This run uses the ASAP7 PDK with modified .lib files. The gates' delay, capacitance and power values were changed, so the results differ from those of the original ASAP7. The other PDK files (.lef, .gds, wire RC) are unchanged.

File: src/rtl/ai_i2s_wb_arbiter_if.sv
// Bus bundle between two Wishbone requesters (CPU, DMA), the arbiter and the
// shared I2S core port. Signal names follow the arbiter's pin names.
interface ai_i2s_wb_arbiter_if #(
  parameter int unsigned ADDR_WIDTH = 32,
  parameter int unsigned DATA_WIDTH = 32
);

  // Requester 0 (CPU)
  logic                  m0_cyc_i;
  logic                  m0_stb_i;
  logic                  m0_we_i;
  logic [ADDR_WIDTH-1:0] m0_adr_i;
  logic [DATA_WIDTH-1:0] m0_dat_i;
  logic                  m0_sel_i;
  logic [2:0]            m0_cti_i;
  logic [1:0]            m0_bte_i;
  logic                  m0_is_tx_i;
  logic                  m0_ack_o;
  logic                  m0_err_o;
  logic [DATA_WIDTH-1:0] m0_dat_o;

  // Requester 1 (DMA)
  logic                  m1_cyc_i;
  logic                  m1_stb_i;
  logic                  m1_we_i;
  logic [ADDR_WIDTH-1:0] m1_adr_i;
  logic [DATA_WIDTH-1:0] m1_dat_i;
  logic                  m1_sel_i;
  logic [2:0]            m1_cti_i;
  logic [1:0]            m1_bte_i;
  logic                  m1_is_tx_i;
  logic                  m1_ack_o;
  logic                  m1_err_o;
  logic [DATA_WIDTH-1:0] m1_dat_o;

  // Shared port towards the I2S core
  logic                  s_cyc_o;
  logic                  s_stb_o;
  logic                  s_we_o;
  logic [ADDR_WIDTH-1:0] s_adr_o;
  logic [DATA_WIDTH-1:0] s_dat_o;
  logic                  s_sel_o;
  logic [2:0]            s_cti_o;
  logic [1:0]            s_bte_o;
  logic                  s_is_tx_o;
  logic                  s_ack_i;
  logic [DATA_WIDTH-1:0] s_dat_i;

  // One-hot current owner
  logic [1:0]            grant_o;

  // Arbiter view
  modport slave (
    input  m0_cyc_i, m0_stb_i, m0_we_i, m0_adr_i, m0_dat_i,
    input  m0_sel_i, m0_cti_i, m0_bte_i, m0_is_tx_i,
    output m0_ack_o, m0_err_o, m0_dat_o,
    input  m1_cyc_i, m1_stb_i, m1_we_i, m1_adr_i, m1_dat_i,
    input  m1_sel_i, m1_cti_i, m1_bte_i, m1_is_tx_i,
    output m1_ack_o, m1_err_o, m1_dat_o,
    output s_cyc_o, s_stb_o, s_we_o, s_adr_o, s_dat_o,
    output s_sel_o, s_cti_o, s_bte_o, s_is_tx_o,
    input  s_ack_i, s_dat_i,
    output grant_o
  );

  // Environment view (requesters and core together)
  modport master (
    output m0_cyc_i, m0_stb_i, m0_we_i, m0_adr_i, m0_dat_i,
    output m0_sel_i, m0_cti_i, m0_bte_i, m0_is_tx_i,
    input  m0_ack_o, m0_err_o, m0_dat_o,
    output m1_cyc_i, m1_stb_i, m1_we_i, m1_adr_i, m1_dat_i,
    output m1_sel_i, m1_cti_i, m1_bte_i, m1_is_tx_i,
    input  m1_ack_o, m1_err_o, m1_dat_o,
    input  s_cyc_o, s_stb_o, s_we_o, s_adr_o, s_dat_o,
    input  s_sel_o, s_cti_o, s_bte_o, s_is_tx_o,
    output s_ack_i, s_dat_i,
    input  grant_o
  );

endinterface

File: src/rtl/ai_i2s_wb_arbiter.sv
// Two-requester round-robin Wishbone arbiter in front of the I2S core
// register port, with an ack watchdog that terminates stalled cycles.
module ai_i2s_wb_arbiter #(
  parameter int unsigned ADDR_WIDTH = 32,
  parameter int unsigned DATA_WIDTH = 32,
  parameter int unsigned TIMEOUT    = 255
) (
  input  logic                  wb_clk_i,
  input  logic                  wb_rst_n_i,
  ai_i2s_wb_arbiter_if.slave    bus
);

  localparam int unsigned CNT_WIDTH = 16;
  localparam logic [CNT_WIDTH-1:0] CNT_LIMIT = CNT_WIDTH'(TIMEOUT - 1);

  localparam logic [1:0] ST_IDLE = 2'b00;
  localparam logic [1:0] ST_BUSY = 2'b01;
  localparam logic [1:0] ST_ERR  = 2'b10;

  logic [1:0]           state_q, state_d;
  logic                 owner_q, owner_d;
  logic                 last_owner_q, last_owner_d;
  logic [CNT_WIDTH-1:0] cnt_q, cnt_d;

  logic                  busy_c;
  logic                  err_c;
  logic                  own_cyc_c;
  logic                  own_stb_c;
  logic                  own_we_c;
  logic [ADDR_WIDTH-1:0] own_adr_c;
  logic [DATA_WIDTH-1:0] own_dat_c;
  logic                  own_sel_c;
  logic [2:0]            own_cti_c;
  logic [1:0]            own_bte_c;
  logic                  own_is_tx_c;

  assign busy_c = (state_q == ST_BUSY);
  assign err_c  = (state_q == ST_ERR);

  // Select the current owner's request signals
  always_comb begin
    own_cyc_c   = bus.m0_cyc_i;
    own_stb_c   = bus.m0_stb_i;
    own_we_c    = bus.m0_we_i;
    own_adr_c   = bus.m0_adr_i;
    own_dat_c   = bus.m0_dat_i;
    own_sel_c   = bus.m0_sel_i;
    own_cti_c   = bus.m0_cti_i;
    own_bte_c   = bus.m0_bte_i;
    own_is_tx_c = bus.m0_is_tx_i;
    if (owner_q) begin
      own_cyc_c   = bus.m1_cyc_i;
      own_stb_c   = bus.m1_stb_i;
      own_we_c    = bus.m1_we_i;
      own_adr_c   = bus.m1_adr_i;
      own_dat_c   = bus.m1_dat_i;
      own_sel_c   = bus.m1_sel_i;
      own_cti_c   = bus.m1_cti_i;
      own_bte_c   = bus.m1_bte_i;
      own_is_tx_c = bus.m1_is_tx_i;
    end
  end

  // Shared port: owner's request passed through only while BUSY
  always_comb begin
    bus.s_cyc_o   = 1'b0;
    bus.s_stb_o   = 1'b0;
    bus.s_we_o    = 1'b0;
    bus.s_adr_o   = '0;
    bus.s_dat_o   = '0;
    bus.s_sel_o   = 1'b0;
    bus.s_cti_o   = 3'b000;
    bus.s_bte_o   = 2'b00;
    bus.s_is_tx_o = 1'b0;
    if (busy_c) begin
      bus.s_cyc_o   = own_cyc_c;
      bus.s_stb_o   = own_stb_c;
      bus.s_we_o    = own_we_c;
      bus.s_adr_o   = own_adr_c;
      bus.s_dat_o   = own_dat_c;
      bus.s_sel_o   = own_sel_c;
      bus.s_cti_o   = own_cti_c;
      bus.s_bte_o   = own_bte_c;
      bus.s_is_tx_o = own_is_tx_c;
    end
  end

  // Return path: ack/data to the owner in BUSY, err to the owner in ERR
  always_comb begin
    bus.m0_ack_o = 1'b0;
    bus.m0_err_o = 1'b0;
    bus.m0_dat_o = '0;
    bus.m1_ack_o = 1'b0;
    bus.m1_err_o = 1'b0;
    bus.m1_dat_o = '0;
    if (busy_c) begin
      if (owner_q) begin
        bus.m1_ack_o = bus.s_ack_i;
        bus.m1_dat_o = bus.s_dat_i;
      end else begin
        bus.m0_ack_o = bus.s_ack_i;
        bus.m0_dat_o = bus.s_dat_i;
      end
    end
    if (err_c) begin
      if (owner_q) begin
        bus.m1_err_o = 1'b1;
      end else begin
        bus.m0_err_o = 1'b1;
      end
    end
  end

  // One-hot grant whenever a cycle is in progress
  always_comb begin
    bus.grant_o = 2'b00;
    if (busy_c || err_c) begin
      bus.grant_o = owner_q ? 2'b10 : 2'b01;
    end
  end

  // Next-state, ownership and watchdog logic
  always_comb begin
    state_d      = state_q;
    owner_d      = owner_q;
    last_owner_d = last_owner_q;
    cnt_d        = cnt_q;
    case (state_q)
      ST_IDLE: begin
        if (bus.m0_cyc_i || bus.m1_cyc_i) begin
          state_d = ST_BUSY;
          cnt_d   = '0;
          if (bus.m0_cyc_i && bus.m1_cyc_i) begin
            owner_d = ~last_owner_q;
          end else begin
            owner_d = bus.m1_cyc_i;
          end
        end
      end
      ST_BUSY: begin
        if (!own_cyc_c) begin
          state_d      = ST_IDLE;
          last_owner_d = owner_q;
          cnt_d        = '0;
        end else if (bus.s_ack_i) begin
          // A late ack still beats the watchdog
          cnt_d = '0;
        end else if (own_stb_c) begin
          if (cnt_q == CNT_LIMIT) begin
            state_d = ST_ERR;
            cnt_d   = '0;
          end else begin
            cnt_d = cnt_q + CNT_WIDTH'(1);
          end
        end
      end
      ST_ERR: begin
        state_d      = ST_IDLE;
        last_owner_d = owner_q;
        cnt_d        = '0;
      end
      default: begin
        state_d = ST_IDLE;
        cnt_d   = '0;
      end
    endcase
  end

  // State registers; last_owner resets to 1 so requester 0 wins first contention
  always_ff @(posedge wb_clk_i or negedge wb_rst_n_i) begin
    if (!wb_rst_n_i) begin
      state_q      <= ST_IDLE;
      owner_q      <= 1'b0;
      last_owner_q <= 1'b1;
      cnt_q        <= '0;
    end else begin
      state_q      <= state_d;
      owner_q      <= owner_d;
      last_owner_q <= last_owner_d;
      cnt_q        <= cnt_d;
    end
  end

endmodule

File: src/flat_wrapper.sv
// flat-port wrapper written by rule: the top's interface ports become plain ports
module ai_i2s_wb_arbiter_flat 
#(
  parameter int unsigned ADDR_WIDTH = 32,
  parameter int unsigned DATA_WIDTH = 32,
  parameter int unsigned TIMEOUT    = 255
)
  (wb_clk_i, wb_rst_n_i, bus_m0_cyc_i, bus_m0_stb_i, bus_m0_we_i, bus_m0_adr_i, bus_m0_dat_i, bus_m0_sel_i, bus_m0_cti_i, bus_m0_bte_i, bus_m0_is_tx_i, bus_m0_ack_o, bus_m0_err_o, bus_m0_dat_o, bus_m1_cyc_i, bus_m1_stb_i, bus_m1_we_i, bus_m1_adr_i, bus_m1_dat_i, bus_m1_sel_i, bus_m1_cti_i, bus_m1_bte_i, bus_m1_is_tx_i, bus_m1_ack_o, bus_m1_err_o, bus_m1_dat_o, bus_s_cyc_o, bus_s_stb_o, bus_s_we_o, bus_s_adr_o, bus_s_dat_o, bus_s_sel_o, bus_s_cti_o, bus_s_bte_o, bus_s_is_tx_o, bus_s_ack_i, bus_s_dat_i, bus_grant_o);
  ai_i2s_wb_arbiter_if #(.ADDR_WIDTH(ADDR_WIDTH), .DATA_WIDTH(DATA_WIDTH)) bus_i ();
  input  logic wb_clk_i;
  input  logic wb_rst_n_i;
  input wire logic [$bits(bus_i.m0_cyc_i)-1:0] bus_m0_cyc_i;
  input wire logic [$bits(bus_i.m0_stb_i)-1:0] bus_m0_stb_i;
  input wire logic [$bits(bus_i.m0_we_i)-1:0] bus_m0_we_i;
  input wire logic [$bits(bus_i.m0_adr_i)-1:0] bus_m0_adr_i;
  input wire logic [$bits(bus_i.m0_dat_i)-1:0] bus_m0_dat_i;
  input wire logic [$bits(bus_i.m0_sel_i)-1:0] bus_m0_sel_i;
  input wire logic [$bits(bus_i.m0_cti_i)-1:0] bus_m0_cti_i;
  input wire logic [$bits(bus_i.m0_bte_i)-1:0] bus_m0_bte_i;
  input wire logic [$bits(bus_i.m0_is_tx_i)-1:0] bus_m0_is_tx_i;
  output wire logic [$bits(bus_i.m0_ack_o)-1:0] bus_m0_ack_o;
  output wire logic [$bits(bus_i.m0_err_o)-1:0] bus_m0_err_o;
  output wire logic [$bits(bus_i.m0_dat_o)-1:0] bus_m0_dat_o;
  input wire logic [$bits(bus_i.m1_cyc_i)-1:0] bus_m1_cyc_i;
  input wire logic [$bits(bus_i.m1_stb_i)-1:0] bus_m1_stb_i;
  input wire logic [$bits(bus_i.m1_we_i)-1:0] bus_m1_we_i;
  input wire logic [$bits(bus_i.m1_adr_i)-1:0] bus_m1_adr_i;
  input wire logic [$bits(bus_i.m1_dat_i)-1:0] bus_m1_dat_i;
  input wire logic [$bits(bus_i.m1_sel_i)-1:0] bus_m1_sel_i;
  input wire logic [$bits(bus_i.m1_cti_i)-1:0] bus_m1_cti_i;
  input wire logic [$bits(bus_i.m1_bte_i)-1:0] bus_m1_bte_i;
  input wire logic [$bits(bus_i.m1_is_tx_i)-1:0] bus_m1_is_tx_i;
  output wire logic [$bits(bus_i.m1_ack_o)-1:0] bus_m1_ack_o;
  output wire logic [$bits(bus_i.m1_err_o)-1:0] bus_m1_err_o;
  output wire logic [$bits(bus_i.m1_dat_o)-1:0] bus_m1_dat_o;
  output wire logic [$bits(bus_i.s_cyc_o)-1:0] bus_s_cyc_o;
  output wire logic [$bits(bus_i.s_stb_o)-1:0] bus_s_stb_o;
  output wire logic [$bits(bus_i.s_we_o)-1:0] bus_s_we_o;
  output wire logic [$bits(bus_i.s_adr_o)-1:0] bus_s_adr_o;
  output wire logic [$bits(bus_i.s_dat_o)-1:0] bus_s_dat_o;
  output wire logic [$bits(bus_i.s_sel_o)-1:0] bus_s_sel_o;
  output wire logic [$bits(bus_i.s_cti_o)-1:0] bus_s_cti_o;
  output wire logic [$bits(bus_i.s_bte_o)-1:0] bus_s_bte_o;
  output wire logic [$bits(bus_i.s_is_tx_o)-1:0] bus_s_is_tx_o;
  input wire logic [$bits(bus_i.s_ack_i)-1:0] bus_s_ack_i;
  input wire logic [$bits(bus_i.s_dat_i)-1:0] bus_s_dat_i;
  output wire logic [$bits(bus_i.grant_o)-1:0] bus_grant_o;
  assign bus_i.m0_cyc_i = bus_m0_cyc_i;
  assign bus_i.m0_stb_i = bus_m0_stb_i;
  assign bus_i.m0_we_i = bus_m0_we_i;
  assign bus_i.m0_adr_i = bus_m0_adr_i;
  assign bus_i.m0_dat_i = bus_m0_dat_i;
  assign bus_i.m0_sel_i = bus_m0_sel_i;
  assign bus_i.m0_cti_i = bus_m0_cti_i;
  assign bus_i.m0_bte_i = bus_m0_bte_i;
  assign bus_i.m0_is_tx_i = bus_m0_is_tx_i;
  assign bus_m0_ack_o = bus_i.m0_ack_o;
  assign bus_m0_err_o = bus_i.m0_err_o;
  assign bus_m0_dat_o = bus_i.m0_dat_o;
  assign bus_i.m1_cyc_i = bus_m1_cyc_i;
  assign bus_i.m1_stb_i = bus_m1_stb_i;
  assign bus_i.m1_we_i = bus_m1_we_i;
  assign bus_i.m1_adr_i = bus_m1_adr_i;
  assign bus_i.m1_dat_i = bus_m1_dat_i;
  assign bus_i.m1_sel_i = bus_m1_sel_i;
  assign bus_i.m1_cti_i = bus_m1_cti_i;
  assign bus_i.m1_bte_i = bus_m1_bte_i;
  assign bus_i.m1_is_tx_i = bus_m1_is_tx_i;
  assign bus_m1_ack_o = bus_i.m1_ack_o;
  assign bus_m1_err_o = bus_i.m1_err_o;
  assign bus_m1_dat_o = bus_i.m1_dat_o;
  assign bus_s_cyc_o = bus_i.s_cyc_o;
  assign bus_s_stb_o = bus_i.s_stb_o;
  assign bus_s_we_o = bus_i.s_we_o;
  assign bus_s_adr_o = bus_i.s_adr_o;
  assign bus_s_dat_o = bus_i.s_dat_o;
  assign bus_s_sel_o = bus_i.s_sel_o;
  assign bus_s_cti_o = bus_i.s_cti_o;
  assign bus_s_bte_o = bus_i.s_bte_o;
  assign bus_s_is_tx_o = bus_i.s_is_tx_o;
  assign bus_i.s_ack_i = bus_s_ack_i;
  assign bus_i.s_dat_i = bus_s_dat_i;
  assign bus_grant_o = bus_i.grant_o;
  ai_i2s_wb_arbiter #(.ADDR_WIDTH(ADDR_WIDTH), .DATA_WIDTH(DATA_WIDTH), .TIMEOUT(TIMEOUT)) u_core (.wb_clk_i(wb_clk_i), .wb_rst_n_i(wb_rst_n_i), .bus(bus_i));
endmodule
File: config.mk
export PLATFORM = asap7
export DESIGN_NAME = ai_i2s_wb_arbiter_flat
export DESIGN_NICKNAME = d
export VERILOG_FILES = /design/src/rtl/ai_i2s_wb_arbiter_if.sv /design/src/rtl/ai_i2s_wb_arbiter.sv /design/src/flat_wrapper.sv
export SDC_FILE = /design/constraint.sdc
export NUM_CORES = 1
export LEC_CHECK = 0
export ABC_AREA = 1
export ABC_CLOCK_PERIOD_IN_PS = 170
export BC_NLDM_LIB_FILES = /design/modified/asap7sc7p5t_AO_RVT_FF_nldm_211120.lib /design/modified/asap7sc7p5t_INVBUF_RVT_FF_nldm_220122.lib /design/modified/asap7sc7p5t_OA_RVT_FF_nldm_211120.lib /design/modified/asap7sc7p5t_SIMPLE_RVT_FF_nldm_211120.lib /design/modified/asap7sc7p5t_SEQ_RVT_FF_nldm_220123.lib
export BUFFER_PORTS_ARGS = -buffer_cell BUFx2_ASAP7_75t_R
export CORE_ASPECT_RATIO = 0.9
export CORE_MARGIN = 3
export CORE_UTILIZATION = 39
export CORNER = BC
export DETAILED_ROUTE_END_ITERATION = 12
export PLACE_DENSITY = 0.84
export SETUP_SLACK_MARGIN = 15.0
export SYNTH_ARGS = -nofsm -noshare
export SYNTH_HDL_FRONTEND = slang
export SYNTH_SLANG_ARGS = --single-unit
File: constraint.sdc
# times in ps, capacitances in fF
create_clock -name wb_clk_i -period 170 [get_ports wb_clk_i]
set_input_delay 51 -clock wb_clk_i [delete_from_list [all_inputs] [get_ports wb_clk_i]]
set_output_delay 51 -clock wb_clk_i [all_outputs]
set_load 1 [all_outputs]
File: asap7_excerpts/config.mk
# Excerpt of asap7/config.mk
# A value set with ?= is a default, which the design's own settings replace.
export DONT_USE_CELLS          = *x1p*_ASAP7* *xp*_ASAP7*
export DONT_USE_CELLS          += SDF* ICG*
export IO_PLACER_H             ?= M4
export IO_PLACER_V             ?= M5
export MIN_ROUTING_LAYER       ?= M2
export MIN_CLK_ROUTING_LAYER   ?= M4
export MAX_ROUTING_LAYER       ?= M7
File: asap7_excerpts/tech.lef
# Excerpt of asap7/lef/asap7_tech_1x_201209.lef
LAYER M1
  TYPE ROUTING ;
  DIRECTION VERTICAL ;
  PITCH 0.036 ;
  WIDTH 0.018 ;
END M1
LAYER M2
  TYPE ROUTING ;
  DIRECTION HORIZONTAL ;
  WIDTH 0.018 ;
  PITCH 0.045 0.036 ;
END M2
LAYER M3
  TYPE ROUTING ;
  DIRECTION VERTICAL ;
  PITCH 0.036 ;
  WIDTH 0.018 ;
END M3
LAYER M4
  TYPE ROUTING ;
  DIRECTION HORIZONTAL ;
  PITCH 0.048 ;
  WIDTH 0.024 ;
END M4
LAYER M5
  TYPE ROUTING ;
  DIRECTION VERTICAL ;
  PITCH 0.048 ;
  WIDTH 0.024 ;
END M5
LAYER M6
  TYPE ROUTING ;
  DIRECTION HORIZONTAL ;
  PITCH 0.064 ;
  WIDTH 0.032 ;
END M6
LAYER M7
  TYPE ROUTING ;
  DIRECTION VERTICAL ;
  PITCH 0.064 ;
  WIDTH 0.032 ;
  TYPE ROUTING ;
  DIRECTION VERTICAL ;
END M7
# Excerpt of asap7/lef/asap7sc7p5t_28_R_1x_220121a.lef
SITE asap7sc7p5t
  CLASS CORE ;
  SIZE 0.054 BY 0.270 ;
END asap7sc7p5t
File: asap7_excerpts/setRC.tcl
# Excerpt of asap7/setRC.tcl
# kohm/um and fF/um, for estimates until the routed wires are extracted.
set_layer_rc -layer M2 -resistance 4.62311E-02 -capacitance 1.84542E-01
set_layer_rc -layer M3 -resistance 3.63251E-02 -capacitance 1.53955E-01
set_layer_rc -layer M4 -resistance 2.03083E-02 -capacitance 1.89434E-01
set_layer_rc -layer M5 -resistance 1.93005E-02 -capacitance 1.71593E-01
set_layer_rc -layer M6 -resistance 1.18619E-02 -capacitance 1.76146E-01
set_layer_rc -layer M7 -resistance 1.25311E-02 -capacitance 1.47030E-01
set_wire_rc -signal -resistance 3.23151E-02 -capacitance 1.73323E-01
set_wire_rc -clock -resistance 5.13971E-02 -capacitance 1.44549E-01
File: asap7_excerpts/modified/cells.lib
/* modified .lib: these are not the original PDK's values */
/* An excerpt, not the whole library; the values are the modified ones that the flow read. It holds,
   for a selection of cell families, the type with the most instances after synthesis (run 1). Some
   cells of the worst setup path after synthesis (run 1) are included. Some of that path's arcs have
   their delay table, with only the index points near the path's slews and loads. Where several
   tables fit an arc's edges, the slowest sets its delay; tables that set no delay on this path are
   left out. The other tables are samples, cut to their first index points. Units and nominal
   conditions, the same in each file, are given once. Everything else is left out. */
/* /design/modified/asap7sc7p5t_AO_RVT_FF_nldm_211120.lib (modified) */
library (asap7sc7p5t_AO_RVT_FF_nldm_211120) {
  delay_model : table_lookup;
  capacitive_load_unit (1,ff);
  leakage_power_unit : "1pW";
  time_unit : "1ps";
  voltage_unit : "1V";
  nom_voltage : 0.77;
  lu_table_template (delay_template_7x7_x1) {
    variable_1 : input_net_transition;
    variable_2 : total_output_net_capacitance;
  }
  power_lut_template (power_template_7x7_x1) {
    variable_1 : input_transition_time;
    variable_2 : total_output_net_capacitance;
  }
  cell (AO22x1_ASAP7_75t_R) {
    area : 0.13122;
    leakage_power () {
      value : 40.2515;
    }
    pin (Y) {
      direction : output;
      function : "(A1 * A2) + (B1 * B2)";
      max_capacitance : 46.08;
      internal_power () {
        related_pin : "B2";
        when : "(!A1 * !A2 * B1)";
        rise_power (power_template_7x7_x1) {
          index_1 ("5, 10");
          index_2 ("0.72, 1.44, 2.88");
          values ( \
            "0.209466, 0.21803, 0.227323", \
            "0.202358, 0.210424, 0.219829" \
          );
        }
      }
    }
    pin (A1) {
      direction : input;
      capacitance : 0.386063;
    }
    pin (A2) {
      direction : input;
      capacitance : 0.419516;
    }
    pin (B1) {
      direction : input;
      capacitance : 0.408722;
    }
    pin (B2) {
      direction : input;
      capacitance : 0.4335;
    }
  }
  cell (AO22x2_ASAP7_75t_R) {
    area : 0.1458;
    pin (Y) {
      direction : output;
      function : "(A1 * A2) + (B1 * B2)";
      max_capacitance : 92.16;
      timing () {
        related_pin : "B1";
        timing_sense : positive_unate;
        timing_type : combinational;
        when : "(!A1 * A2 * B2)";
        cell_rise (delay_template_7x7_x1) {
          index_1 ("5, 10, 20, 40");
          index_2 ("1.44, 2.88");
          values ( \
            "11.3729, 13.2805", \
            "12.0388, 13.9424", \
            "13.3186, 15.2278", \
            "15.1906, 17.1518" \
          );
        }
      }
    }
    pin (A1) {
      direction : input;
      capacitance : 0.532615;
    }
    pin (A2) {
      direction : input;
      capacitance : 0.578872;
    }
    pin (B1) {
      direction : input;
      capacitance : 0.566724;
    }
    pin (B2) {
      direction : input;
      capacitance : 0.603352;
    }
  }
}
/* /design/modified/asap7sc7p5t_INVBUF_RVT_FF_nldm_220122.lib (modified) */
library (asap7sc7p5t_INVBUF_RVT_FF_nldm_211120) {
  lu_table_template (delay_template_7x7_x1) {
    variable_1 : input_net_transition;
    variable_2 : total_output_net_capacitance;
  }
  cell (BUFx2_ASAP7_75t_R) {
    area : 0.0729;
    leakage_power () {
      value : 41.7497;
    }
    pin (Y) {
      direction : output;
      function : "A";
      max_capacitance : 92.16;
      timing () {
        related_pin : "A";
        timing_sense : positive_unate;
        timing_type : combinational;
        cell_rise (delay_template_7x7_x1) {
          index_1 ("5, 10");
          index_2 ("2.88, 5.76");
          values ( \
            "10.905, 13.8578", \
            "12.011, 14.9656" \
          );
        }
      }
    }
    pin (A) {
      direction : input;
      capacitance : 0.55396;
    }
  }
  cell (BUFx3_ASAP7_75t_R) {
    area : 0.08748;
    pin (Y) {
      direction : output;
      function : "A";
      max_capacitance : 92.16;
      timing () {
        related_pin : "A";
        timing_sense : positive_unate;
        timing_type : combinational;
        cell_rise (delay_template_7x7_x1) {
          index_1 ("5, 10, 20");
          index_2 ("1.44, 2.88, 5.76");
          values ( \
            "8.35135, 9.5549, 11.6413", \
            "9.45202, 10.6399, 12.7184", \
            "11.3944, 12.5964, 14.684" \
          );
        }
      }
    }
    pin (A) {
      direction : input;
      capacitance : 0.665772;
    }
  }
  cell (INVx1_ASAP7_75t_R) {
    area : 0.04374;
    leakage_power () {
      value : 14.3511;
    }
    pin (Y) {
      direction : output;
      function : "!A";
      max_capacitance : 46.08;
      timing () {
        related_pin : "A";
        timing_sense : negative_unate;
        timing_type : combinational;
        cell_rise (delay_template_7x7_x1) {
          index_1 ("5, 10, 20");
          index_2 ("1.44, 2.88");
          values ( \
            "3.9791, 6.12562", \
            "4.91255, 7.04939", \
            "6.47058, 9.00161" \
          );
        }
      }
    }
    pin (A) {
      direction : input;
      capacitance : 0.519624;
    }
  }
}
/* /design/modified/asap7sc7p5t_OA_RVT_FF_nldm_211120.lib (modified) */
library (asap7sc7p5t_OA_RVT_FF_nldm_211120) {
  lu_table_template (delay_template_7x7_x1) {
    variable_1 : input_net_transition;
    variable_2 : total_output_net_capacitance;
  }
  cell (OAI21x1_ASAP7_75t_R) {
    area : 0.11664;
    leakage_power () {
      value : 54.029;
    }
    pin (Y) {
      direction : output;
      function : "(!A1 * !A2) + (!B)";
      max_capacitance : 46.08;
      timing () {
        related_pin : "A1";
        timing_sense : negative_unate;
        timing_type : combinational;
        cell_rise (delay_template_7x7_x1) {
          index_1 ("5, 10, 20");
          index_2 ("0.72, 1.44, 2.88");
          values ( \
            "4.6507, 5.81942, 8.08067", \
            "5.56901, 6.71939, 8.98756", \
            "7.10156, 8.52445, 10.9541" \
          );
        }
      }
    }
    pin (A1) {
      direction : input;
      capacitance : 1.07811;
    }
    pin (A2) {
      direction : input;
      capacitance : 0.93866;
    }
    pin (B) {
      direction : input;
      capacitance : 1.19963;
    }
  }
}
/* /design/modified/asap7sc7p5t_SIMPLE_RVT_FF_nldm_211120.lib (modified) */
library (asap7sc7p5t_SIMPLE_RVT_FF_nldm_250407) {
  lu_table_template (delay_template_7x7) {
    variable_1 : input_net_transition;
    variable_2 : total_output_net_capacitance;
  }
  power_lut_template (power_template_7x7) {
    variable_1 : input_transition_time;
    variable_2 : total_output_net_capacitance;
  }
  cell (AND3x1_ASAP7_75t_R) {
    area : 0.08748;
    cell_leakage_power : 43.2031;
    leakage_power () {
      value : 43.2031;
    }
    pin (Y) {
      direction : output;
      function : "(A * B * C)";
      max_capacitance : 46.08;
      timing () {
        related_pin : "B";
        timing_sense : positive_unate;
        timing_type : combinational;
        cell_rise (delay_template_7x7) {
          index_1 ("5, 10, 20");
          index_2 ("0.72, 1.44");
          values ( \
            "9.56032, 11.0449", \
            "10.0996, 11.5799", \
            "11.1602, 12.6487" \
          );
        }
      }
      internal_power () {
        related_pin : "C";
        rise_power (power_template_7x7) {
          index_1 ("5, 10");
          index_2 ("0.72, 1.44, 2.88");
          values ( \
            "0.354882, 0.36452, 0.376149", \
            "0.344418, 0.353952, 0.365617" \
          );
        }
      }
    }
    pin (A) {
      direction : input;
      capacitance : 0.483458;
    }
    pin (B) {
      direction : input;
      capacitance : 0.453211;
    }
    pin (C) {
      direction : input;
      capacitance : 0.477609;
    }
  }
  cell (NAND2x1_ASAP7_75t_R) {
    area : 0.08748;
    cell_leakage_power : 35.7812;
    leakage_power () {
      value : 35.7812;
    }
    pin (Y) {
      direction : output;
      function : "(!A) + (!B)";
      max_capacitance : 46.08;
      timing () {
        related_pin : "A";
        timing_sense : negative_unate;
        timing_type : combinational;
        cell_rise (delay_template_7x7) {
          index_1 ("5, 10, 20");
          index_2 ("0.72, 1.44");
          values ( \
            "4.49787, 5.65918", \
            "5.44851, 6.61676", \
            "7.13069, 8.52072" \
          );
        }
      }
    }
    pin (A) {
      direction : input;
      capacitance : 0.949502;
    }
    pin (B) {
      direction : input;
      capacitance : 0.950884;
    }
  }
  cell (NOR2x1_ASAP7_75t_R) {
    area : 0.08748;
    cell_leakage_power : 25.2301;
    leakage_power () {
      value : 25.2301;
    }
    pin (Y) {
      direction : output;
      function : "(!A * !B)";
      max_capacitance : 46.08;
      timing () {
        related_pin : "A";
        timing_sense : negative_unate;
        timing_type : combinational;
        cell_rise (delay_template_7x7) {
          index_1 ("5, 10, 20");
          index_2 ("0.72, 1.44");
          values ( \
            "4.25595, 5.44087", \
            "5.02041, 6.24315", \
            "6.00528, 7.46313" \
          );
        }
      }
    }
    pin (A) {
      direction : input;
      capacitance : 0.958707;
    }
    pin (B) {
      direction : input;
      capacitance : 0.971687;
    }
  }
  cell (OR4x1_ASAP7_75t_R) {
    area : 0.10206;
    cell_leakage_power : 29.3647;
    leakage_power () {
      value : 29.3647;
    }
    pin (Y) {
      direction : output;
      function : "(A) + (B) + (C) + (D)";
      max_capacitance : 46.08;
      timing () {
        related_pin : "A";
        timing_sense : positive_unate;
        timing_type : combinational;
        cell_rise (delay_template_7x7) {
          index_1 ("5, 10, 20");
          index_2 ("0.72, 1.44");
          values ( \
            "5.94077, 7.16738", \
            "6.7896, 8.01769", \
            "7.95969, 9.21226" \
          );
        }
      }
    }
    pin (A) {
      direction : input;
      capacitance : 0.670069;
    }
    pin (B) {
      direction : input;
      capacitance : 0.625918;
    }
    pin (C) {
      direction : input;
      capacitance : 0.624581;
    }
    pin (D) {
      direction : input;
      capacitance : 0.643052;
    }
  }
  cell (TIEHIx1_ASAP7_75t_R) {
    area : 0.04374;
    cell_leakage_power : 0.510259;
    leakage_power () {
      value : 0.510259;
    }
    pin (H) {
      direction : output;
      function : "1";
    }
  }
  cell (XOR2x2_ASAP7_75t_R) {
    area : 0.16038;
    cell_leakage_power : 88.3232;
    leakage_power () {
      value : 88.3232;
    }
    pin (Y) {
      direction : output;
      function : "(A * !B) + (!A * B)";
      max_capacitance : 92.16;
      timing () {
        related_pin : "A";
        timing_sense : non_unate;
        timing_type : combinational;
        cell_rise (delay_template_7x7) {
          index_1 ("5, 10, 20");
          index_2 ("1.44, 2.88, 5.76");
          values ( \
            "11.9702, 13.3098, 15.5903", \
            "12.7305, 14.0723, 16.3524", \
            "14.0529, 15.3958, 17.6773" \
          );
        }
      }
    }
    pin (A) {
      direction : input;
      capacitance : 1.03566;
    }
    pin (B) {
      direction : input;
      capacitance : 1.12501;
    }
  }
}
/* /design/modified/asap7sc7p5t_SEQ_RVT_FF_nldm_220123.lib (modified) */
library (asap7sc7p5t_SEQ_RVT_FF_nldm_220123) {
  lu_table_template (delay_template_7x7) {
    variable_1 : input_net_transition;
    variable_2 : total_output_net_capacitance;
  }
  power_lut_template (passive_power_template_7x1) {
    variable_1 : input_transition_time;
  }
  cell (DFFASRHQNx1_ASAP7_75t_R) {
    area : 0.37908;
    leakage_power () {
      value : 81.9885;
    }
    pin (QN) {
      direction : output;
      function : "IQN";
      max_capacitance : 46.08;
      timing () {
        related_pin : "CLK";
        timing_sense : non_unate;
        timing_type : rising_edge;
        cell_fall (delay_template_7x7) {
          index_1 ("5, 10");
          index_2 ("0.72, 1.44, 2.88");
          values ( \
            "28.1222, 31.1393, 36.0026", \
            "29.302, 32.323, 37.1868" \
          );
        }
      }
    }
    pin (CLK) {
      direction : input;
      capacitance : 0.362269;
      internal_power () {
        when : "(!D * !RESETN * !SETN * !QN)";
        rise_power (passive_power_template_7x1) {
          index_1 ("5, 10, 20");
          values ( \
            "0.28767, 0.283508, 0.279476" \
          );
        }
      }
    }
    pin (D) {
      direction : input;
      capacitance : 0.448869;
    }
    pin (RESETN) {
      direction : input;
      capacitance : 0.578094;
    }
    pin (SETN) {
      direction : input;
      capacitance : 0.838411;
    }
    ff (IQN,IQNN) {
      clear : "!SETN";
      clocked_on : "CLK";
      next_state : "!D";
      preset : "!RESETN";
    }
  }
}
Results with the modified .lib:
==> Use of the excerpt's cells after synthesis (run 1) <==
{ "synth_cell_usage": {"columns": ["lib_cell", "count", "area_um2"], "rows": [
  ["AND3x1", 74, 6.474],
  ["AO22x1", 46, 6.036],
  ["NAND2x1", 45, 3.937],
  ["AO22x2", 27, 3.937],
  ["INVx1", 27, 1.181],
  ["BUFx2", 23, 1.677],
  ["NOR2x1", 21, 1.837],
  ["DFFASRHQNx1", 20, 7.582],
  ["OAI21x1", 20, 2.333],
  ["XOR2x2", 10, 1.604],
  ["BUFx3", 10, 0.875],
  ["OR4x1", 2, 0.204],
  ["TIEHIx1", 1, 0.044],
  ["types not in the excerpt (9)", 29, 3.543],
  ["all cells", 355, 41.261]
]} }

==> Slew, load and delay along the worst setup path after synthesis (run 1) <==
No wires, ideal clock.
{ "synth_path_start": {"path_kind": "register to output", "launch_clock_arrival_ps": 0.0} }
{ "synth_arcs": {"columns": ["lib_cell", "pins", "edges", "input_slew_ps", "load_cap_fF", "cell_delay_ps", "out_arrival_ps"], "rows": [
  ["DFFASRHQNx1", "CLK -> QN", "rise -> fall", 0.0, 2.72, 34.3, 34.3],
  ["INVx1", "A -> Y", "fall -> rise", 20.0, 2.19, 7.8, 42.1],
  ["BUFx3", "A -> Y", "rise -> rise", 9.9, 4.81, 12.0, 54.1],
  ["AND3x1", "B -> Y", "rise -> rise", 9.3, 0.67, 9.9, 64.0],
  ["BUFx3", "A -> Y", "rise -> rise", 5.1, 5.37, 11.4, 75.4],
  ["BUFx2", "A -> Y", "rise -> rise", 10.0, 5.67, 14.9, 90.2],
  ["AO22x2", "B1 -> Y", "rise -> rise", 14.2, 1.00, 12.0, 102.2]
]} }
{ "synth_path_end": {"arrival_ps": 102.2, "t_required_ps": 119.0, "slack_ps": 16.8} }

Results with the modified .lib:
==> impl_metrics.json, run 1 <==
{
  "status": "finished, violations left",
  "violations": "setup timing",
  "synth_commonest_cells": "AND3x1, AO22x1, NAND2x1",
  "hold_class": "input port to async pin",
  "ir_worst_vdd_mv": 21.9,
  "gr-total-overflow": 0,
  "worst_pin_slew_ps": 40.0,
  "p_leak_nw": 22.9,
  "power.density_mw_per_mm2": 39500,
  "gp_congestion": 0.608,
  "clkTransAtPathRegs_ps": 11,
  "path_cells": "BUFx3 -> INVx3 -> NOR2x2 -> BUFx10 -> AND3x1 -> BUFx2",
  "start_kind": "flop",
  "min_period_over_period_pct": 103,
  "skew_ps": 1.66,
  "synth.most_common_cell": "AND3x1",
  "synth.distinct_cells": 22,
  "placed_area_sq_um": 66.1,
  "syn_avg_cell_area_sq_um": 0.116,
  "synth_top_area_share_pct": 18.4,
  "vias_per_cell": 6.98,
  "cts_tree": "done",
  "drc": 0,
  "fin_hold_ws_ps": 27.3,
  "fin_crit_ps": 176,
  "io_buffers": 326,
  "routedLengthm2_um": 733,
  "synth_top_area_cell": "DFFASRHQNx1",
  "cts_sinks": 20,
  "syn_to_final_growth_pct": 76.5,
  "stdcell_area_sq_um": 72.8,
  "cts_hold_buf": 0,
  "rsz0062_at_grt": "yes",
  "antenna_left": 0,
  "syn_area_sq_um": 41.3,
  "insertion_delay_ps": 27,
  "cp_slowest_cell": "DFFASRHQNx1",
  "n_antenna_cell": 0,
  "critPathKind": "flop to output port",
  "numCtsBuffers": 3,
  "cp.arrival_ps": 125,
  "ys_seq_area_share_pct": 18.4,
  "dieWidth_um": 16.8,
  "grt_pass1_vias": 4800,
  "routed_wl_um": 2840,
  "highest_layer": "M5",
  "nNetsFinal": 885,
  "drt_iter0_markers": 131,
  "wl_m4_um": 576,
  "grt_max_degree": 33,
  "wl_per_cell_um": 3.68,
  "start_util_pct": 40.4,
  "via_count": 5385,
  "chipHeight_um": 15.8,
  "first_pass_iters": 4,
  "fin_ws_ps": -5.86,
  "hold_viol_final": 0,
  "grt_pass1_wl_um": 3690,
  "worstPathRequired_ps": 119,
  "htreeDepth": 1,
  "max_stage_delay_ps": 36,
  "clockRootBuffer": "BUFx4",
  "relSlewSlack_pct": 87.5,
  "drv_cap": 0,
  "drv_slew": 0,
  "num_rows": 35,
  "setup_viol": 140,
  "core-area_sq_um": 102,
  "async_flop_share_pct": 100,
  "drive_above_1_share_pct": 62.1,
  "yosys_most_used_dff": "DFFASRHQNx1",
  "dp_hpwl_um": 2390,
  "yosysWarningCount": 1,
  "routed-wl-m3_um": 1140,
  "gr-usage-all-layers_pct": 11.8,
  "synthCells": 355,
  "cp_max_fo": 27,
  "pin_count": 327,
  "tns_ps": -536,
  "synth.area.top_cells": "DFFASRHQNx1, AND3x1, AO22x1, AO22x2, NAND2x1",
  "total_power_w": 0.00288,
  "nFillCells": 513,
  "cts_buffer_depth": 2,
  "dieArea_sq_um": 265,
  "end_kind": "output port",
  "synth_seq_cells": 20,
  "fmax_ghz": 5.69
}
## worst max-delay path, delay by kind of cell (launching register included)
kind	cells	cell delay (ps)
buf+inv	4	40
flops	1	36
simple gates	2	17
## cells by family (layout without fill, tap and decap cells)
group / after synthesis / in the layout / synth area share (%)
flip-flops: 20 / 20 / 18.4
AO/OA/AOI/OAI: 102 / 102 / 32.0
XOR/XNOR: 11 / 11 / 4.28
AND/OR/NAND/NOR: 158 / 158 / 35.2
buffers and inverters: 63 / 390 / 10.0
other: 1 / 20 / 0.106
## registers in the layout, summed over array words and instances (netlist names)
register             count
u_core.cnt_q            16
u_core.state_q           2
u_core.last_owner_q      1
u_core.owner_q           1
## power breakdown
part           switching [W]  internal (W)
clock network      0.0000464     0.0000573
registers          0.0000177      0.000119
logic                0.00105       0.00159
## area by class of cell
class	instances	area [sq um]	area share, %
Timing Repair Buffer	359	30.4	41.8
Tie cell	20	0.875	1.20
Multi-Input combinational cell	271	30.3	41.6
Inverter	27	1.22	1.68
Sequential cell	20	7.58	10.4
Tap cell	70	2.04	2.80
Clock buffer	4	0.423	0.581
## layer usage
| layer | vias to the layer above | global-route usage [%] |
|---|---|---|
| M4 | 199 | 11.6 |
| M3 | 539 | 20.5 |
| M2 | 2716 | 18.0 |
| M5 | 0 | 9.27 |
| M7 | - | 0 |
| M1 | 1931 | - |
| M6 | 0 | 0 |
## per-stage QoR
step,setup slack [ps],util [%],instances
after floorplan,16.8,-,374
after global placement,20.1,64.8,744
after detailed placement,20.1,64.8,744
after CTS,-3.34,69.6,767
after global routing,-9.06,71.4,771
final,-5.86,71.4,771
## cell usage in the layout, fill, tap and decap left out, types with 2 or more instances in the layout
cell type,count
BUFx2,230
BUFx3,101
AND3x1,71
NAND2x1,44
AO22x2,44
AO22x1,29
INVx1,25
NOR2x1,20
OAI21x1,20
BUFx6f,20
DFFASRHQNx1,20
TIEHIx1,20
XOR2x2,10
NAND3x1,6
BUFx12f,6
AO21x1,5
AND2x2,5
NOR2x2,4
AOI21x1,4
AND3x4,3
BUFx4,3
NAND2x2,2
OR4x1,2
## final timing paths
check	start	end	slack (ps)	depth (start not counted)
worst min register to register	u_core.last_owner_q	u_core.last_owner_q	33	2
worst min-delay path	wb_rst_n_i	u_core.cnt_q[4]	27	1
min in group wb_clk_i	u_core.last_owner_q	u_core.last_owner_q	33	2
worst max register to register	u_core.state_q[1]	u_core.cnt_q[3]	22	11
worst max-delay path	u_core.state_q[1]	bus_m1_dat_o[5]	-6	6
max in group asynchronous	wb_rst_n_i	u_core.last_owner_q	123	1
## timing repair
item / 4_1_cts / 5_1_grt
gates resized for setup: 119 / 55
pin swaps: 9 / 2
setup buffers: 12 / 1
endpoints found under the setup margin: 142 / 144
gates cloned: 7 / 3
Power figures use the tool's default switching activity.
==> run 2, diff against run 1 <==
Settings changed: ABC_AREA 1 to not set, CORE_UTILIZATION 39 to 36.
Results with the modified .lib:
==> run 2 against run 1 <==
- the flow still finishes with violations (setup timing)
- die area down 6.8%
- clock power down 29%
- clock-buffer cell count down 1
- synthesized cell count down 21%
- flip-flop and latch count unchanged
- combinational power up 3%
- largest cell class unchanged
==> impl_metrics.json, run 2 <==
{
  "status": "finished, violations left",
  "violations": "setup timing",
  "synth_top_area_cell": "AO22x1",
  "ir_worst_vdd_mv": 17.2,
  "synth.most_common_cell": "AND2x2",
  "regMostFlops": "u_core.cnt_q",
  "syn_area_sq_um": 34.1,
  "nFillCells": 388,
  "n_antenna_cell": 0,
  "setup_viol": 106,
  "drv_cap": 0,
  "drt_iter0_markers": 147,
  "cts_tree": "done",
  "grt_pass1_vias": 4087,
  "yosysWarningCount": 1,
  "synth_top_area_share_pct": 27.7,
  "routed-wl-m3_um": 1150,
  "drc": 0,
  "gr-usage-all-layers_pct": 11.6,
  "largest_register_ffs": 16,
  "nNetsFinal": 816,
  "htreeDepth": 1,
  "p_sw_w": 0.00110,
  "routed_wl_um": 2850,
  "crit_family": "flip-flops",
  "power.density_mw_per_mm2": 42700,
  "clkTransAtPathRegs_ps": 15,
  "hold_class": "flop to flop",
  "synth_seq_cells": 20,
  "gp_congestion": 0.575,
  "drive_above_1_share_pct": 76.1,
  "pin_count": 327,
  "syn_to_final_growth_pct": 101,
  "dieArea_sq_um": 247,
  "fin_ws_ps": -6.95,
  "fin_hold_ws_ps": 28.3,
  "numCtsBuffers": 3,
  "reg.largest.list": "u_core.cnt_q (16), u_core.state_q (2)",
  "synth.area.top_cells": "AO22x1, DFFASRHQNx1, AND2x2, BUFx2, AND3x1",
  "cp_max_fo": 16,
  "clock_power_share_pct": 2.5,
  "cts_sinks": 20,
  "critPathKind": "flop to output port",
  "num_rows": 33,
  "core-area_sq_um": 90.9,
  "start_util_pct": 37.5,
  "cts_hold_buf": 0,
  "end_kind": "output port",
  "worstPathRequired_ps": 119,
  "first_pass_iters": 3,
  "fin_crit_ps": 177,
  "grt_max_degree": 37,
  "skew_ps": 1.97,
  "multi_input_area_sq_um": 25.7,
  "gr-total-overflow": 0,
  "power_frac_comb_pct": 92.7,
  "grt_pass1_wl_um": 3300,
  "p_int_w": 0.00182,
  "io_buffers": 326,
  "via_count": 5085,
  "synth_commonest_cells": "AND2x2, AO22x1, BUFx2",
  "dp_hpwl_um": 2290,
  "rsz0062_at_grt": "yes",
  "place_inst": 673,
  "fmax_ghz": 5.65,
  "wl_m4_um": 643,
  "wl_per_cell_um": 4.08,
  "seq_area_sq_um": 7.58,
  "relSlewSlack_pct": 85.4,
  "antenna_left": 0,
  "syn_avg_cell_area_sq_um": 0.121,
  "final_common_cell": "BUFx2",
  "insertion_delay_ps": 24,
  "synthCells": 281,
  "max_stage_delay_ps": 39,
  "routedLengthm2_um": 647,
  "worst_pin_slew_ps": 46.8,
  "min_period_over_period_pct": 104,
  "cp_slowest_cell": "DFFASRHQNx1",
  "start_kind": "flop",
  "ys_seq_area_share_pct": 22.3,
  "synth.distinct_cells": 31,
  "crit_buf_inv": 3,
  "p_leak_nw": 23.6,
  "cp.arrival_ps": 126,
  "drv_slew": 0,
  "yosys_most_used_dff": "DFFASRHQNx1",
  "clockRootBuffer": "BUFx2",
  "cts_buffer_depth": 2,
  "vias_per_cell": 7.29,
  "path_cells": "INVx2 -> AND3x4 -> BUFx12f -> AO22x1 -> BUFx2",
  "dieWidth_um": 16.3,
  "pwr-share-seq_pct": 4.8,
  "layout.cells.most_common_list": "BUFx2, AND2x2, BUFx3",
  "netSwitchingFraction_pct": 37.6,
  "async_flop_share_pct": 100,
  "chipHeight_um": 15.2,
  "fin_cells": 698,
  "hold_viol_final": 0
}
==> run 2: changes by cell type in the layout (fill, tap and decap cells not counted), sizes merged, moves of 15 or more <==
cell / before / now
AND2: 6 / 79
AND3: 74 / 16
INV: 27 / 11
NAND2: 46 / 7
NOR2: 24 / 4
OAI21: 20 / 5
==> run 2: kinds of logic (layout without fill, tap and decap cells) <==
group	after synthesis	in the layout	share of synthesized area, %
other	1	20	0.128
buffers and inverters	37	369	7.06
AOI/OAI and AO/OA	87	87	32.7
and+or+nand+nor	129	129	34.6
xor gates and xnor gates	7	7	3.30
DFF	20	20	22.3
==> run 2: cell type report <==
cell class	instances	share of cell area (%)
clock buffers	3	0.319
clock inverters	1	0.106
inverters	10	0.703
multi-input cells	223	37.6
flip-flops and latches	20	11.1
well taps	66	2.81
tie cells	20	1.28
repair buffers	355	46.1
==> run 2: power by group through the flow <==
stage          sequential, W   clock, W  combinational (W)
4_1_cts             0.000140  0.0000761            0.00223
6_report            0.000140  0.0000739            0.00271
3_3_place_gp        0.000140          0            0.00190
3_5_place_dp        0.000141          0            0.00192
5_1_grt             0.000142  0.0000821            0.00279
2_1_floorplan       0.000147          0            0.00112
==> run 2: worst paths after layout <==
kind,from,endpoint,slack [ps],depth (start not counted)
max reg2reg,u_core.owner_q,u_core.cnt_q[7],8,9
max,u_core.owner_q,bus_s_dat_o[0],-7,5
min,u_core.last_owner_q,u_core.last_owner_q,28,1
min in group asynchronous,wb_rst_n_i,u_core.owner_q,30,1
min reg2reg,u_core.last_owner_q,u_core.last_owner_q,28,1
max in group asynchronous,wb_rst_n_i,u_core.last_owner_q,123,1
==> run 2: worst reg2reg max path: cells and delay by family (launching register included) <==
kind            cells  stage delay, ps
simple gates        4              59
buf+inv             3              33
flops               1              39
compound gates      1               8
xor+xnor            1              12
==> run 2: layer usage <==
layer / GRT usage [%] / share of wire, % / vias up
M1: - / - / 1701
M2: 17.0 / 23 / 2495
M3: 20.6 / 40 / 660
M4: 12.1 / 23 / 223
M5: 8.22 / 14 / 2
M6: 0 / 0.070 / 4
M7: 0 / 0 / -
==> run 2: metrics by stage <==
stage / total power, W / instance area [sq um] / utilization (%) / TNS [ps] / worst slack (ps)
final: 0.00292 / 68.5 / 75.3 / -366 / -6.95
after global placement: 0.00204 / 59.4 / 65.3 / 0 / 12.4
after floorplan: 0.00126 / 35.0 / - / 0 / 13.4
after CTS: 0.00244 / 62.7 / 69.0 / -13.7 / -1.17
after global routing: 0.00301 / 68.5 / 75.3 / -833 / -10.6
after detailed placement: 0.00206 / 59.4 / 65.3 / 0 / 9.42
==> run 2: what timing repair did <==
action / in CTS / in global routing
gates resized for setup: 90 / 123
setup buffers: 6 / 4
setup endpoints to repair: 140 / 146
cloned: 4 / 7
pin swaps: 21 / 3
==> run 3, diff against run 2 <==
Settings changed: CORE_ASPECT_RATIO 0.9 to 1.75.
Results with the modified .lib:
==> run 3 against run 2 <==
- the flow still finishes with violations (setup timing)
- first-iteration DRC count down 27%
- routed wire length down 8.9%
- critical endpoint is now bus_s_adr_o[26]
- clock skew up 0.47 ps
- clock power up 39%
- register-to-register slack better by 3 ps
- sequential power about the same
- clock-buffer cell count up 1
- total power down 6.8%
- fmax up 0.84%
- combinational power down 8.5%
- critical path depth unchanged
==> impl_metrics.json, run 3 (synthesis results as in run 2) <==
{
  "status": "finished, violations left",
  "violations": "setup timing",
  "crit_buf_inv": 3,
  "relSlewSlack_pct": 84.8,
  "syn_to_final_growth_pct": 95.4,
  "htreeDepth": 1,
  "gp_congestion": 0.633,
  "final_common_cell": "BUFx2",
  "clockRootBuffer": "BUFx4",
  "setup_viol": 121,
  "place_worst_setup_slack_ps": 12.6,
  "cts_buffer_depth": 2,
  "max_stage_delay_ps": 34,
  "power.density_mw_per_mm2": 40900,
  "clkTransAtPathRegs_ps": 12,
  "ir_worst_vdd_mv": 11.0,
  "regMostFlops": "u_core.cnt_q",
  "total_power_w": 0.00272,
  "insertion_delay_ps": 28,
  "via_count": 4640,
  "cp.arrival_ps": 124,
  "fin_ws_ps": -5.48,
  "drive_above_1_share_pct": 76.5,
  "dieArea_sq_um": 252,
  "drv_slew": 0,
  "routed_wl_um": 2590,
  "fin_crit_ps": 175,
  "fmax_ghz": 5.70,
  "dp_hpwl_um": 2250,
  "final_util_pct": 73.5,
  "min_period_over_period_pct": 103,
  "gr-total-overflow": 0,
  "reg.largest.list": "u_core.cnt_q (16), u_core.state_q (2)",
  "worstRegToRegCells": 9,
  "cts_sinks": 20,
  "routed-wl-m3_um": 1040,
  "first_pass_iters": 3,
  "end_kind": "output port",
  "drc": 0,
  "worstPathRequired_ps": 119,
  "drv_cap": 0,
  "wl_per_cell_um": 3.59,
  "critPathKind": "flop to output port",
  "hold_viol_final": 0,
  "place_inst": 701,
  "grt_pass1_wl_um": 3350,
  "antenna_left": 0,
  "path_cells": "INVx2 -> AND3x4 -> BUFx12f -> AO22x1 -> BUFx2",
  "vias_per_cell": 6.43,
  "cp_slowest_cell": "DFFASRHQNx1",
  "num_rows": 46,
  "wl_m4_um": 625,
  "rr_startpoint": "u_core.owner_q",
  "gr-usage-all-layers_pct": 11.3,
  "routedLengthm2_um": 662,
  "io_buffers": 326,
  "cts_tree": "done",
  "layout.cells.most_common_list": "BUFx2, BUFx3, AND2x2",
  "start_kind": "flop",
  "dieWidth_um": 13.4,
  "core-area_sq_um": 90.5,
  "reg2reg_to": "u_core.cnt_q[15]",
  "start_util_pct": 37.6,
  "drt_iter0_markers": 107,
  "cts_hold_buf": 0,
  "hold_class": "input port to async pin",
  "nNetsFinal": 814,
  "r2r_slack_ps": 11,
  "numCtsBuffers": 3,
  "largest_register_ffs": 16,
  "crit_family": "flip-flops",
  "grt_pass1_vias": 4354,
  "stdcell_area_sq_um": 66.6,
  "grt_max_degree": 32,
  "placed_area_sq_um": 60.4,
  "cp_max_fo": 23,
  "skew_ps": 2.44,
  "chipHeight_um": 18.9,
  "worst_pin_slew_ps": 48.5,
  "rsz0062_at_grt": "yes",
  "pin_count": 327,
  "fin_cells": 722,
  "n_antenna_cell": 0,
  "p_leak_nw": 21.7
}
[run 3: cell types whose count changed in the layout (fill, tap and decap cells not counted), sizes merged]
cell,previous run,this run
BUF,358,357
INV,11,10
[run 3: cell type report]
class                   count  area [sq um]
clock buffers               4         0.423
flip-flops and latches     20          7.58
fillers                   474          24.0
multi-input cells         223          25.1
inverters                  10         0.481
tie cells                  20         0.875
repair buffers            353          29.4
well taps                  92          2.68
[run 3: worst max path at each step]
| stage | startpoint | end | slack (ps) | depth (start not counted) |
|---|---|---|---|---|
| after detailed placement | bus_m0_cyc_i | bus_s_cyc_o | 13 | 6 |
| after global routing | u_core.owner_q | bus_s_adr_o[17] | -8 | 5 |
| final | u_core.state_q[0] | bus_s_adr_o[26] | -5 | 5 |
| after CTS | u_core.owner_q | bus_s_adr_o[26] | -2 | 5 |
| after global placement | bus_m0_cyc_i | bus_s_cyc_o | 14 | 6 |
| after floorplan | u_core.state_q[0] | bus_s_dat_o[10] | 13 | 6 |
[run 3: report_power, final]
group          internal [W]  switching, W  total [W]  leakage, nW
clock             0.0000573     0.0000461   0.000103        0.157
sequential         0.000122     0.0000195   0.000141        0.884
combinational       0.00154      0.000941    0.00248         20.7
[run 3: metal layers]
metal / vias up / GRT usage [%] / share of wire [%]
M7: - / 0 / 0
M6: 0 / 0 / 0
M5: 2 / 6.49 / 10
M2: 2291 / 16.2 / 26
M3: 490 / 20.2 / 40
M1: 1697 / - / -
M4: 160 / 14.0 / 24
[run 3: through the flow]
stage          setup TNS [ps]  hold slack, ps
6_report                 -355            24.6
5_1_grt                  -661            26.7
3_3_place_gp                0            29.7
3_5_place_dp                0            29.4
4_1_cts                 -90.7            27.7
2_1_floorplan               0            26.7
[run 3: what timing repair did]
action,4_1_cts,5_1_grt
cloned,3,4
pin swaps,5,13
gates resized for setup,94,66
endpoints found under the setup margin,142,144
setup buffers,7,3
